[config.mk]
export PLATFORM = asap7
export DESIGN_NAME = spi_flash_dma_wr_flat
export DESIGN_NICKNAME = d
export VERILOG_FILES = /design/src/rtl/spi_flash_pkg.sv /design/src/rtl/spi_flash_dma_wr_if.sv /design/src/rtl/spi_flash_dma_wr.sv /design/src/flat_wrapper.sv
export SDC_FILE = /design/constraint.sdc
export NUM_CORES = 1
export LEC_CHECK = 0
export ABC_AREA = 0
export BUFFER_PORTS_ARGS = -buffer_cell BUFx4_ASAP7_75t_R
export CAP_MARGIN = 20
export CORE_AREA = 1 1 15.1 15.3
export CORNER = BC
export CTS_CLUSTER_DIAMETER = 15
export CTS_CLUSTER_SIZE = 8
export DETAILED_ROUTE_END_ITERATION = 12
export DIE_AREA = 0 0 16.1 16.3
export HOLD_SLACK_MARGIN = 2.0
export PLACE_DENSITY = 0.76
export REMOVE_ABC_BUFFERS = 1
export SYNTH_ARGS = -nofsm -noshare
export SYNTH_HDL_FRONTEND = slang
export SYNTH_SLANG_ARGS = --single-unit
[constraint.sdc]
# times in ps, capacitances in fF
create_clock -name ahbclk -period 260 [get_ports ahbclk]
set_clock_uncertainty 15 [all_clocks]
set_input_delay 13 -clock ahbclk [delete_from_list [all_inputs] [get_ports ahbclk]]
set_output_delay 13 -clock ahbclk [all_outputs]
set_load 5 [all_outputs]
[src/rtl/spi_flash_pkg.sv]
// Shared definitions for the SPI flash DMA write-back engine: state encoding,
// address step and byte-to-word conversion.
package spi_flash_pkg;

  typedef logic [1:0] state_t;

  localparam state_t IDLE  = 2'd0;
  localparam state_t FETCH = 2'd1;
  localparam state_t WRITE = 2'd2;
  localparam state_t DONE  = 2'd3;

  localparam int unsigned ADDR_INC = 4;

  // Round a byte count up to whole 32-bit words; the sum is kept wide so +3 cannot overflow.
  function automatic logic [31:0] bytes_to_words(input logic [31:0] bytes);
    return 32'((34'(bytes) + 34'd3) >> 2);
  endfunction

endpackage

[src/rtl/spi_flash_dma_wr_if.sv]
// AHB master write-request channel driven by the DMA write-back engine.
interface spi_flash_dma_wr_if #(
  parameter int unsigned ADDR_W = 32,
  parameter int unsigned DATA_W = 32
);

  logic [ADDR_W-1:0] o_addr;
  logic [DATA_W-1:0] o_wr_data;
  logic              o_rd0_wr1;
  logic              o_valid;
  logic              i_ready;

  modport master (
    output o_addr,
    output o_wr_data,
    output o_rd0_wr1,
    output o_valid,
    input  i_ready
  );

  modport slave (
    input  o_addr,
    input  o_wr_data,
    input  o_rd0_wr1,
    input  o_valid,
    output i_ready
  );

endinterface

[src/rtl/spi_flash_dma_wr.sv]
// DMA write-back engine: pops flash words from a FWFT FIFO and writes them to
// consecutive memory addresses over the AHB master request channel.
module spi_flash_dma_wr #(
  parameter int unsigned ADDR_W   = 32,
  parameter int unsigned DATA_W   = 32,
  parameter int unsigned CNT_W    = 24,
  parameter int unsigned ADDR_INC = spi_flash_pkg::ADDR_INC
) (
  input  logic              ahbclk,
  input  logic              ahbrst,
  input  logic              i_start,
  input  logic              i_abort,
  input  logic [ADDR_W-1:0] i_base_addr,
  input  logic [CNT_W-1:0]  i_byte_cnt,
  input  logic              i_fifo_empty,
  input  logic [DATA_W-1:0] i_fifo_rdata,
  output logic              o_fifo_rd_en,
  spi_flash_dma_wr_if.master bus,
  output logic              o_busy,
  output logic              o_done,
  output logic [CNT_W-3:0]  o_words_done
);

  import spi_flash_pkg::*;

  localparam int unsigned WL_W = CNT_W - 1;
  localparam int unsigned WD_W = CNT_W - 2;

  state_t            state_q;
  state_t            state_d;
  logic [ADDR_W-1:0] addr_q;
  logic [DATA_W-1:0] data_q;
  logic [WL_W-1:0]   words_left_q;
  logic [WD_W-1:0]   words_done_q;
  logic              abort_pend_q;
  logic [WL_W-1:0]   start_words;
  logic              accept;
  logic              pop;
  logic              valid;

  assign start_words = WL_W'(bytes_to_words(32'(i_byte_cnt)));
  assign accept      = (state_q == WRITE) && bus.i_ready;

  // State register
  always_ff @(posedge ahbclk) begin
    if (ahbrst) state_q <= IDLE;
    else        state_q <= state_d;
  end

  // Next-state logic; an abort seen in WRITE only takes effect once the request is accepted
  always_comb begin
    state_d = state_q;
    case (state_q)
      IDLE: begin
        if (i_start) state_d = (start_words == '0) ? DONE : FETCH;
      end
      FETCH: begin
        if (i_abort)            state_d = IDLE;
        else if (!i_fifo_empty) state_d = WRITE;
      end
      WRITE: begin
        if (accept) begin
          if (abort_pend_q || i_abort)       state_d = IDLE;
          else if (words_left_q == WL_W'(1)) state_d = DONE;
          else                               state_d = FETCH;
        end
      end
      DONE:    state_d = IDLE;
      default: state_d = IDLE;
    endcase
  end

  // Output decode; the pop is suppressed on a reset or abort cycle
  always_comb begin
    pop    = 1'b0;
    valid  = 1'b0;
    o_busy = 1'b0;
    o_done = 1'b0;
    case (state_q)
      FETCH: begin
        pop    = !i_fifo_empty && !i_abort && !ahbrst;
        o_busy = 1'b1;
      end
      WRITE: begin
        valid  = 1'b1;
        o_busy = 1'b1;
      end
      DONE: begin
        o_busy = 1'b1;
        o_done = 1'b1;
      end
      default: ;
    endcase
  end

  assign o_fifo_rd_en  = pop;
  assign bus.o_valid   = valid;
  assign bus.o_rd0_wr1 = valid;
  assign bus.o_addr    = addr_q;
  assign bus.o_wr_data = data_q;
  assign o_words_done  = words_done_q;

  // Address, data and word counters
  always_ff @(posedge ahbclk) begin
    if (ahbrst) begin
      addr_q       <= '0;
      data_q       <= '0;
      words_left_q <= '0;
      words_done_q <= '0;
      abort_pend_q <= 1'b0;
    end else begin
      case (state_q)
        IDLE: begin
          if (i_start) begin
            addr_q       <= i_base_addr;
            words_left_q <= start_words;
            words_done_q <= '0;
            abort_pend_q <= 1'b0;
          end
        end
        FETCH: begin
          if (pop) data_q <= i_fifo_rdata;
        end
        WRITE: begin
          if (accept) begin
            addr_q       <= addr_q + ADDR_W'(ADDR_INC);
            words_left_q <= words_left_q - WL_W'(1);
            words_done_q <= words_done_q + WD_W'(1);
            abort_pend_q <= 1'b0;
          end else if (i_abort) begin
            abort_pend_q <= 1'b1;
          end
        end
        default: ;
      endcase
    end
  end

endmodule

[src/flat_wrapper.sv]
// flat-port wrapper written by rule: the top's interface ports become plain ports
module spi_flash_dma_wr_flat import spi_flash_pkg::*;
#(
  parameter int unsigned ADDR_W   = 32,
  parameter int unsigned DATA_W   = 32,
  parameter int unsigned CNT_W    = 24,
  parameter int unsigned ADDR_INC = spi_flash_pkg::ADDR_INC
)
  (ahbclk, ahbrst, i_start, i_abort, i_base_addr, i_byte_cnt, i_fifo_empty, i_fifo_rdata, o_fifo_rd_en, o_busy, o_done, o_words_done, bus_o_addr, bus_o_wr_data, bus_o_rd0_wr1, bus_o_valid, bus_i_ready);
  spi_flash_dma_wr_if #(.ADDR_W(ADDR_W), .DATA_W(DATA_W)) bus_i ();
  input  logic ahbclk;
  input  logic ahbrst;
  input  logic i_start;
  input  logic i_abort;
  input  logic [ADDR_W-1:0] i_base_addr;
  input  logic [CNT_W-1:0] i_byte_cnt;
  input  logic i_fifo_empty;
  input  logic [DATA_W-1:0] i_fifo_rdata;
  output logic o_fifo_rd_en;
  output logic o_busy;
  output logic o_done;
  output logic [CNT_W-3:0] o_words_done;
  output wire logic [$bits(bus_i.o_addr)-1:0] bus_o_addr;
  output wire logic [$bits(bus_i.o_wr_data)-1:0] bus_o_wr_data;
  output wire logic [$bits(bus_i.o_rd0_wr1)-1:0] bus_o_rd0_wr1;
  output wire logic [$bits(bus_i.o_valid)-1:0] bus_o_valid;
  input wire logic [$bits(bus_i.i_ready)-1:0] bus_i_ready;
  assign bus_o_addr = bus_i.o_addr;
  assign bus_o_wr_data = bus_i.o_wr_data;
  assign bus_o_rd0_wr1 = bus_i.o_rd0_wr1;
  assign bus_o_valid = bus_i.o_valid;
  assign bus_i.i_ready = bus_i_ready;
  spi_flash_dma_wr #(.ADDR_W(ADDR_W), .DATA_W(DATA_W), .CNT_W(CNT_W), .ADDR_INC(ADDR_INC)) u_core (.ahbclk(ahbclk), .ahbrst(ahbrst), .i_start(i_start), .i_abort(i_abort), .i_base_addr(i_base_addr), .i_byte_cnt(i_byte_cnt), .i_fifo_empty(i_fifo_empty), .i_fifo_rdata(i_fifo_rdata), .o_fifo_rd_en(o_fifo_rd_en), .bus(bus_i), .o_busy(o_busy), .o_done(o_done), .o_words_done(o_words_done));
endmodule
==> results of run 1 <==
[where the power goes]
group	internal [W]	switching, W
registers	0.000696	0.0000318
logic	0.000277	0.000240
clock network	0.000129	0.000245
[worst max-delay path by stage]
stage | endpoint | cells past startpoint
after global routing | u_core.bus.o_addr[24] | 9
final | u_core.bus.o_addr[24] | 9
after CTS | o_fifo_rd_en | 5
after global placement | u_core.bus.o_addr[27] | 7
after floorplan | u_core.words_left_q[12] | 5
after detailed placement | u_core.bus.o_addr[27] | 7
[kinds of logic after synthesis]
kind of cell,Yosys count
and+or+nand+nor,272
AOI/OAI and AO/OA,232
buffers and inverters,177
DFF,112
xor gates and xnor gates,29
[what timing repair did]
item,in CTS,in global routing
hold endpoints to repair,86,27
setup buffers,0,1
resized for setup,1,1
setup endpoints to repair,1,2
hold buffers,224,27
cloned,0,0
[cell usage in the layout (no fill, tap or decap), types with 2 or more instances in the layout]
cell type / count
AOI21x1: 15
AND5x1: 10
AND4x1: 28
BUFx4: 193
AND3x1: 73
OAI22x1: 10
INVx2: 2
XNOR2x2: 28
OR4x1: 17
AND2x2: 31
NOR3x1: 3
OA21x2: 39
BUFx3: 44
OR5x1: 12
OAI21x1: 21
AO22x1: 8
OR2x2: 10
INVx5: 3
NOR2x1: 16
AO32x1: 23
OA211x2: 21
NAND2x1: 39
BUFx6f: 6
INVx1: 118
DFFHQNx1: 112
BUFx2: 251
AO221x1: 4
OR3x1: 31
AO21x1: 88
[registers in the layout, indices dropped and copies added, names as in the netlist]
register	flops
u_core.words_left_q	23
u_core.bus.o_addr	32
u_core.abort_pend_q	1
u_core.state_q	2
u_core.o_words_done	22
u_core.bus.o_wr_data	32
[area by class of cell]
cell class,instances,area [µm²]
Clock buffer,10,1.15
Clock inverter,6,0.816
Fill cell,953,57.6
Inverter,120,5.28
Multi-Input combinational cell,533,54.7
Sequential cell,112,32.7
Tap cell,104,3.03
Timing Repair Buffer,485,41.8
[layer usage]
metal  global-route usage, %  wire, µm  share of wire, %
M2                      26.9       959                35
M3                      24.4      1340                49
M4                      2.27       272                10
M5                      4.30       147               5.4
M6                         0         0                 0
M7                         0         0                 0
[stage by stage]
stage / total power [W] / worst slack, ps
6_report: 0.00162 / 6.08
5_1_grt: 0.00166 / -0.319
4_1_cts: 0.00160 / 2.64
3_5_place_dp: 0.00118 / 9.04
3_3_place_gp: 0.00118 / 10.2
2_1_floorplan: 0.00103 / -342
[tightest hold or removal path, stage by stage]
cell    delay [ps]
BUFx2           11
BUFx4           17
BUFx2           13
AO32x1          13
AO32x1          18
==> impl_metrics.ini, run 1 <==
[cts]
cts-buffers-inserted = 9
cts_tree = built
clk_pin_slew_ps = 25
cts_max_level = 3
cts_sinks = 112
clock-root-buffer = BUFx4
cts_buffer_depth = 2
clock_latency_ps = 52

[floorplanning]
chipWidth_um = 16.1
chipHeight_um = 16.3
die-area_um2 = 262
initial_core_util_pct = 49.1
coreArea_um2 = 197
row_count = 52
ios = 185

[place]
hpwl_um = 1760
dp.cells = 1102
place_area_um2 = 119
place_congestion = 0.564
port_buffers = 184

[synth]
async_flop_share_pct = 0
synth-simple-area-share_pct = 26.2
synth_area_um2 = 96.9
ys_ff_latch = 112
synth_compound_area_share_pct = 25.5
synthCells = 822
ys_types = 31
synth_area_leaders = DFFHQNx1 (34%), AO21x1 (7.9%), AND3x1 (6.6%)
yosys.area_share.xor_xnor_pct = 4.80
syn_area_per_cell_um2 = 0.118
yosysSeqAreaShare_pct = 33.7
synth_warnings = 1
synth_top_area_cell = DFFHQNx1
synth_ff_type = DFFHQNx1
synthAdderAreaFrac_pct = 0
ys_top_cells_by_count = INVx1 (120), DFFHQNx1 (112), AO21x1 (88)
netlist.area_leader.share_pct = 33.7
synth_most_common_cell = INVx1
synth_comb_area_leader = simple AND/OR/NAND/NOR gates

[sta]
fmax_mhz = 3940
fin_crit_ps = 254
worst_slew_pin_slew_ps = 87.4
final-setup-viol-count = 0
period_share_pct = 97.7
maxSlewViolCount = 0
whs_ps = 4.65
max_slew_margin_pct = 72.7
hold_viol = 0
fin_tns_setup_ps = 0

[setup_path]
rr_worst_depth = 9
path_delay_family = buffers and inverters
crit_buf_inv = 5
timing.rr.start = u_core.state_q[1]
cp-startpoint = u_core.state_q[1]
arrival_ps = 283
criticalPathCategory = reg -> reg
cp-start-kind = flip-flop
r2r-end = u_core.bus.o_addr[24]
cp_cell_sequence = INVx2, AO21x1, BUFx3, AND2x2, BUFx3, AND4x1, BUFx2, AO221x1, BUFx2
rrSetupSlack_ps = 6
critPathCaptureType = flip-flop
crit_slowest_cell = DFFHQNx1
critical_path_required_ps = 289
crit_path_max_incr_delay_ps = 48
cp_max_fo = 13

[routing]
ant_nets = 0
wl_um = 2720
firstDrtPassIters = 4
drc = 0
drt_iter0_drc = 253
vias = 9608
vias_per_cell = 7.01
routedWlPerCell_um = 1.98

[grt]
grt_overflow = 0
grt_pass1_wl_um = 4140
grt_max_degree = 47
grt_pass1_vias = 8736
track_usage_pct = 11.9

[min_path]
hold_class = in -> reg
worstHoldStart = i_base_addr[21]
holdPathEnd = u_core.bus.o_addr[21]
worstHoldPathCells = 5

[finish]
final_cells = 1370
area_delta_synth_final_pct = 44.0
fin_util_pct = 70.8
drive_above_1_share_pct = 50.2
antenna_cells = 0
stdcell_area_um2 = 139
fin_nets = 1355

[power_and_ir_drop]
power_leakage_nw = 93.8
peakVddDrop_mv = 3.56
p_per_area_nw_per_um2 = 11600

[flow_run]
maxCapViolCount = 0

[run_status]
status = finished clean
(Power assumes the default switching activity.)
==> run 2, diff against run 1 <==
==> constraint.sdc (replaced) <==
# times in ps, capacitances in fF
create_clock -name ahbclk -period 230 [get_ports ahbclk]
set_clock_uncertainty 15 [all_clocks]
set_input_delay 11.5 -clock ahbclk [delete_from_list [all_inputs] [get_ports ahbclk]]
set_output_delay 11.5 -clock ahbclk [all_outputs]
set_load 5 [all_outputs]
==> run 2 against run 1 <==
Against the previous run:
- core utilization rose by 3.7 points
- setup slack lost 16 ps
- wire length increased by 4.1%
- final area rose by 5.2%
- the flow now finishes with violations (setup timing)
- global-route usage rose by 0.57 points
- critical path type unchanged
- highest routed layer unchanged
- final cell count increased by 4.2%
- hold slack lost 0.78 ps
- die area unchanged
==> impl_metrics.ini, run 2 (synthesized netlist as in run 1, its figures left out) <==
[routing]
wl_um = 2830
vias = 9889
top_layer_used = M5
wl_m3_um = 1450
wl_m2_um = 961
drt_iter0_drc = 216
firstDrtPassIters = 4
drc = 0
routedWlPerCell_um = 1.98
ant_nets = 0
vias_per_cell = 6.93
m4_length_um = 269

[floorplanning]
ios = 185
die-area_um2 = 262
chipWidth_um = 16.1
chipHeight_um = 16.3
row_count = 52
initial_core_util_pct = 49.1
coreArea_um2 = 197

[setup_path]
cp-start-kind = flip-flop
arrival_ps = 275
critPathCaptureType = flip-flop
criticalPathCategory = reg -> reg
cp_max_fo = 4
critical_path_required_ps = 265

[run_status]
status = finished with violations
violations = setup timing

[place]
port_buffers = 184
place_congestion = 0.572
hpwl_um = 1790

[grt]
track_usage_pct = 12.5
grt_max_degree = 74
grt_overflow = 0
grt_pass1_wl_um = 4300
grt_pass1_vias = 9155

[sta]
finalWorstSetupSlack_ps = -10.3
period_share_pct = 104
fmax_mhz = 4160
fin_tns_setup_ps = -49.9
worst_slew_pin_slew_ps = 78.9
rsz0062_at_grt = true
maxSlewViolCount = 0
hold_viol = 0
whs_ps = 3.87
final-setup-viol-count = 12
max_slew_margin_pct = 75.3
fin_crit_ps = 240

[cts]
cts_max_level = 3
cts_buffer_depth = 2
clk_pin_slew_ps = 23
clock_latency_ps = 52
cts_tree = built
cts-buffers-inserted = 9
cts_sinks = 112
clock-root-buffer = BUFx4

[finish]
layout_commonest_cell = BUFx2
fin_nets = 1412
fin_util_pct = 74.4
most-common-layout-cells = BUFx2 (251), BUFx4 (190), INVx1 (117)
register_area_um2 = 32.7
area_delta_synth_final_pct = 51.5
fillers = 909
antenna_cells = 0
drive_above_1_share_pct = 53.0
multi_input_area_um2 = 55.0

[power_and_ir_drop]
peakVddDrop_mv = 5.68
p_total_w = 0.00197
p_per_area_nw_per_um2 = 13400
power_leakage_nw = 104

[flow_run]
maxCapViolCount = 0

[min_path]
hold_class = in -> reg
-- run 2: cell types whose count changed in the layout (fill, tap and decap cells not counted), sizes merged --
| cell | before | now |
|---|---|---|
| BUF | 495 | 556 |
| CKINVDC | 1 | 0 |
| INV | 125 | 122 |
-- run 2: routing by layer --
metal | GRT usage [%] | up-vias
M1 | - | 3878
M7 | 0 | -
M3 | 26.8 | 689
M6 | 0 | 0
M2 | 27.0 | 5171
M4 | 2.00 | 151
M5 | 4.57 | 0
-- run 2: power by group --
part	switching [W]	leakage [nW]	total, W	internal, W
Clock	0.000257	2.05	0.000517	0.000260
Combinational	0.000288	84.0	0.000638	0.000350
Sequential	0.0000300	18.4	0.000816	0.000786
Total	0.000575	104	0.00197	0.00140
-- run 2: path summary, 6_finish.rpt --
check | from | end | slack [ps] | cells after the start
max | u_core.bus.o_addr[2] | u_core.bus.o_addr[29] | -10 | 7
min | i_base_addr[16] | u_core.bus.o_addr[16] | 4 | 5
max reg2reg | u_core.bus.o_addr[2] | u_core.bus.o_addr[29] | -10 | 7
min reg2reg | u_core.words_left_q[18] | u_core.words_left_q[18] | 24 | 1
-- run 2: timing repair --
| item | CTS | global route |
|---|---|---|
| hold buffers | 234 | 15 |
| gates resized for setup | 10 | 14 |
| cloned | 1 | 1 |
| setup buffers | 9 | 10 |
| pin swaps | 14 | 7 |
| endpoints found under the hold margin | 89 | 15 |
| endpoints found under the setup margin | 16 | 38 |
-- run 2: critical path: stages, from the launching register on --
cell and delay [ps]:
DFFHQNx1 41, OR3x1 29, OR5x1 41, OR4x1 36
BUFx3 19, OR3x1 25, AND4x1 16, OR3x1 18
-- run 2: final cells by class --
class / count / share of cell area (%)
Clock buffer: 14 / 1.51
Timing Repair Buffer: 542 / 32.9
Inverter: 120 / 3.62
Sequential cell: 112 / 22.3
Tap cell: 104 / 2.07
Clock inverter: 2 / 0.0994
Multi-Input combinational cell: 533 / 37.5
-- run 2: stage by stage --
stage               area, µm²  std cells  worst slack [ps]
floorplan                92.6        765              -372
global placement          123       1141             -17.9
detailed placement        123       1141             -19.7
CTS                       144       1401             -8.45
global route              147       1427             -14.6
finish                    147       1427             -10.3
==> run 3, diff against run 2 <==
--- a/config.mk
+++ b/config.mk
@@ -8,12 +8,12 @@
 export ABC_AREA = 0
 export BUFFER_PORTS_ARGS = -buffer_cell BUFx4_ASAP7_75t_R
 export CAP_MARGIN = 20
-export CORE_AREA = 1 1 15.1 15.3
+export CORE_AREA = 1 1 15.8 14.6
 export CORNER = BC
 export CTS_CLUSTER_DIAMETER = 15
 export CTS_CLUSTER_SIZE = 8
 export DETAILED_ROUTE_END_ITERATION = 12
-export DIE_AREA = 0 0 16.1 16.3
+export DIE_AREA = 0 0 16.8 15.6
 export HOLD_SLACK_MARGIN = 2.0
 export PLACE_DENSITY = 0.76
 export REMOVE_ABC_BUFFERS = 1
==> run 3 against run 2 <==
Against the previous run:
- the flow still finishes with violations (setup timing)
- wire length decreased by 1.2%
- core utilization down 1.4 points
- hold slack got worse by 0.95 ps
- first-iteration DRC count is 17% lower
- global-route usage shrank 0.060 points
- via count is 0.41% lower
- clock-buffer cell count fell by 2
==> impl_metrics.ini, run 3 (synthesized netlist as in run 1, its figures left out) <==
[run_status]
status = finished with violations
violations = setup timing

[sta]
rsz0062_at_grt = true
max_slew_margin_pct = 73.1
fin_crit_ps = 235
fin_tns_setup_ps = -21.5
final-setup-viol-count = 6
period_share_pct = 102
worst_slew_pin_slew_ps = 86.2
fmax_mhz = 4250
finalWorstSetupSlack_ps = -5.36
hold_viol = 0
maxSlewViolCount = 0

[finish]
layout_commonest_cell = BUFx2
most-common-layout-cells = BUFx2 (254), BUFx4 (193), INVx1 (117)
drive_above_1_share_pct = 52.5
area_delta_synth_final_pct = 49.9
fin_nets = 1409
antenna_cells = 0

[cts]
cts_max_level = 3
cts_tree = built
cts-buffers-inserted = 9
clk_pin_slew_ps = 24
clock_latency_ps = 52
cts_buffer_depth = 2
clock-root-buffer = BUFx4
cts_sinks = 112

[setup_path]
cp_cell_sequence = OR3x1, OR5x1, OR4x1, BUFx6f, BUFx6f, OA21x2, OA21x2, AO21x1
path_depth = 8
cp-start-kind = flip-flop
crit_buf_inv = 2
crit_slowest_cell = DFFHQNx1
path_delay_family = simple AND/OR/NAND/NOR gates
critPathCaptureType = flip-flop
crit_path_max_incr_delay_ps = 41
rr_worst_depth = 8
arrival_ps = 274
cp_max_fo = 6
criticalPathCategory = reg -> reg
critical_path_required_ps = 268

[power_and_ir_drop]
peakVddDrop_mv = 4.89
p_per_area_nw_per_um2 = 12800
power_leakage_nw = 102

[min_path]
worstHoldPathCells = 5
hold_class = in -> reg

[routing]
m4_length_um = 299
wl_m3_um = 1420
vias_per_cell = 6.94
routedWlPerCell_um = 1.97
drc = 0
wl_um = 2800
vias = 9848
wl_m2_um = 944
firstDrtPassIters = 4
drt_iter0_drc = 180
ant_nets = 0

[flow_run]
maxCapViolCount = 0

[floorplanning]
ios = 185
initial_core_util_pct = 48.7
coreArea_um2 = 199
chipWidth_um = 16.8
die-area_um2 = 262
row_count = 50
chipHeight_um = 15.6

[place]
port_buffers = 184
place_congestion = 0.582
dp_slack_ps = -13.2
hpwl_um = 1770

[grt]
grt_pass1_wl_um = 4280
grt_pass1_vias = 9175
grt_overflow = 0
track_usage_pct = 12.4
grt_max_degree = 74
[run 3: stage by stage]
stage	util [%]	total power, W	instances	hold slack (ps)	instance area (µm²)
2_1_floorplan	-	0.00116	765	-8.77	92.6
3_3_place_gp	61.6	0.00136	1130	17.5	123
3_5_place_dp	61.6	0.00136	1130	17.7	123
4_1_cts	71.6	0.00184	1387	-3.66	143
5_1_grt	73.0	0.00191	1420	1.69	145
6_report	73.0	0.00186	1420	2.92	145
[run 3: metal layers]
metal	vias to the layer above	global-route usage (%)	share of wire, %
M7	-	0	0
M1	3872	-	-
M3	708	26.4	51
M2	5108	27.1	34
M5	2	3.94	4.7
M4	158	2.66	11
M6	0	0	0
[run 3: tightest hold or removal path, delay by kind of cell]
kind / cells / cell delay [ps]
buf+inv: 3 / 41
compound gates: 2 / 30
[run 3: report_power, final]
part | internal, W | switching (W) | leakage [nW]
clock network | 0.000155 | 0.000263 | 1.38
registers | 0.000786 | 0.0000277 | 18.3
logic | 0.000344 | 0.000288 | 82.6
total | 0.00128 | 0.000579 | 102
[run 3: worst paths after layout]
| kind | from | endpoint | slack [ps] |
|---|---|---|---|
| worst max-delay path | u_core.bus.o_addr[2] | u_core.bus.o_addr[25] | -5 |
| worst min-delay path | i_base_addr[17] | u_core.bus.o_addr[17] | 3 |
| worst max register to register | u_core.bus.o_addr[2] | u_core.bus.o_addr[25] | -5 |
| worst min register to register | u_core.words_left_q[18] | u_core.words_left_q[18] | 23 |
[run 3: repair_timing]
item / in CTS / in global routing
pin swaps: 12 / 15
gates resized for setup: 8 / 8
endpoints found under the hold margin: 87 / 19
setup endpoints to repair: 13 / 24
hold buffers: 232 / 19
cloned: 2 / 1
setup buffers: 8 / 14
[run 3: cell type report]
cell class                      count  area [µm²]
Timing Repair Buffer              539        47.6
Tap cell                          100        2.92
Sequential cell                   112        32.7
Inverter                          120        5.31
Clock inverter                      4       0.627
Multi-Input combinational cell    533        54.8
Fill cell                         934        53.8
Clock buffer                       12        1.34
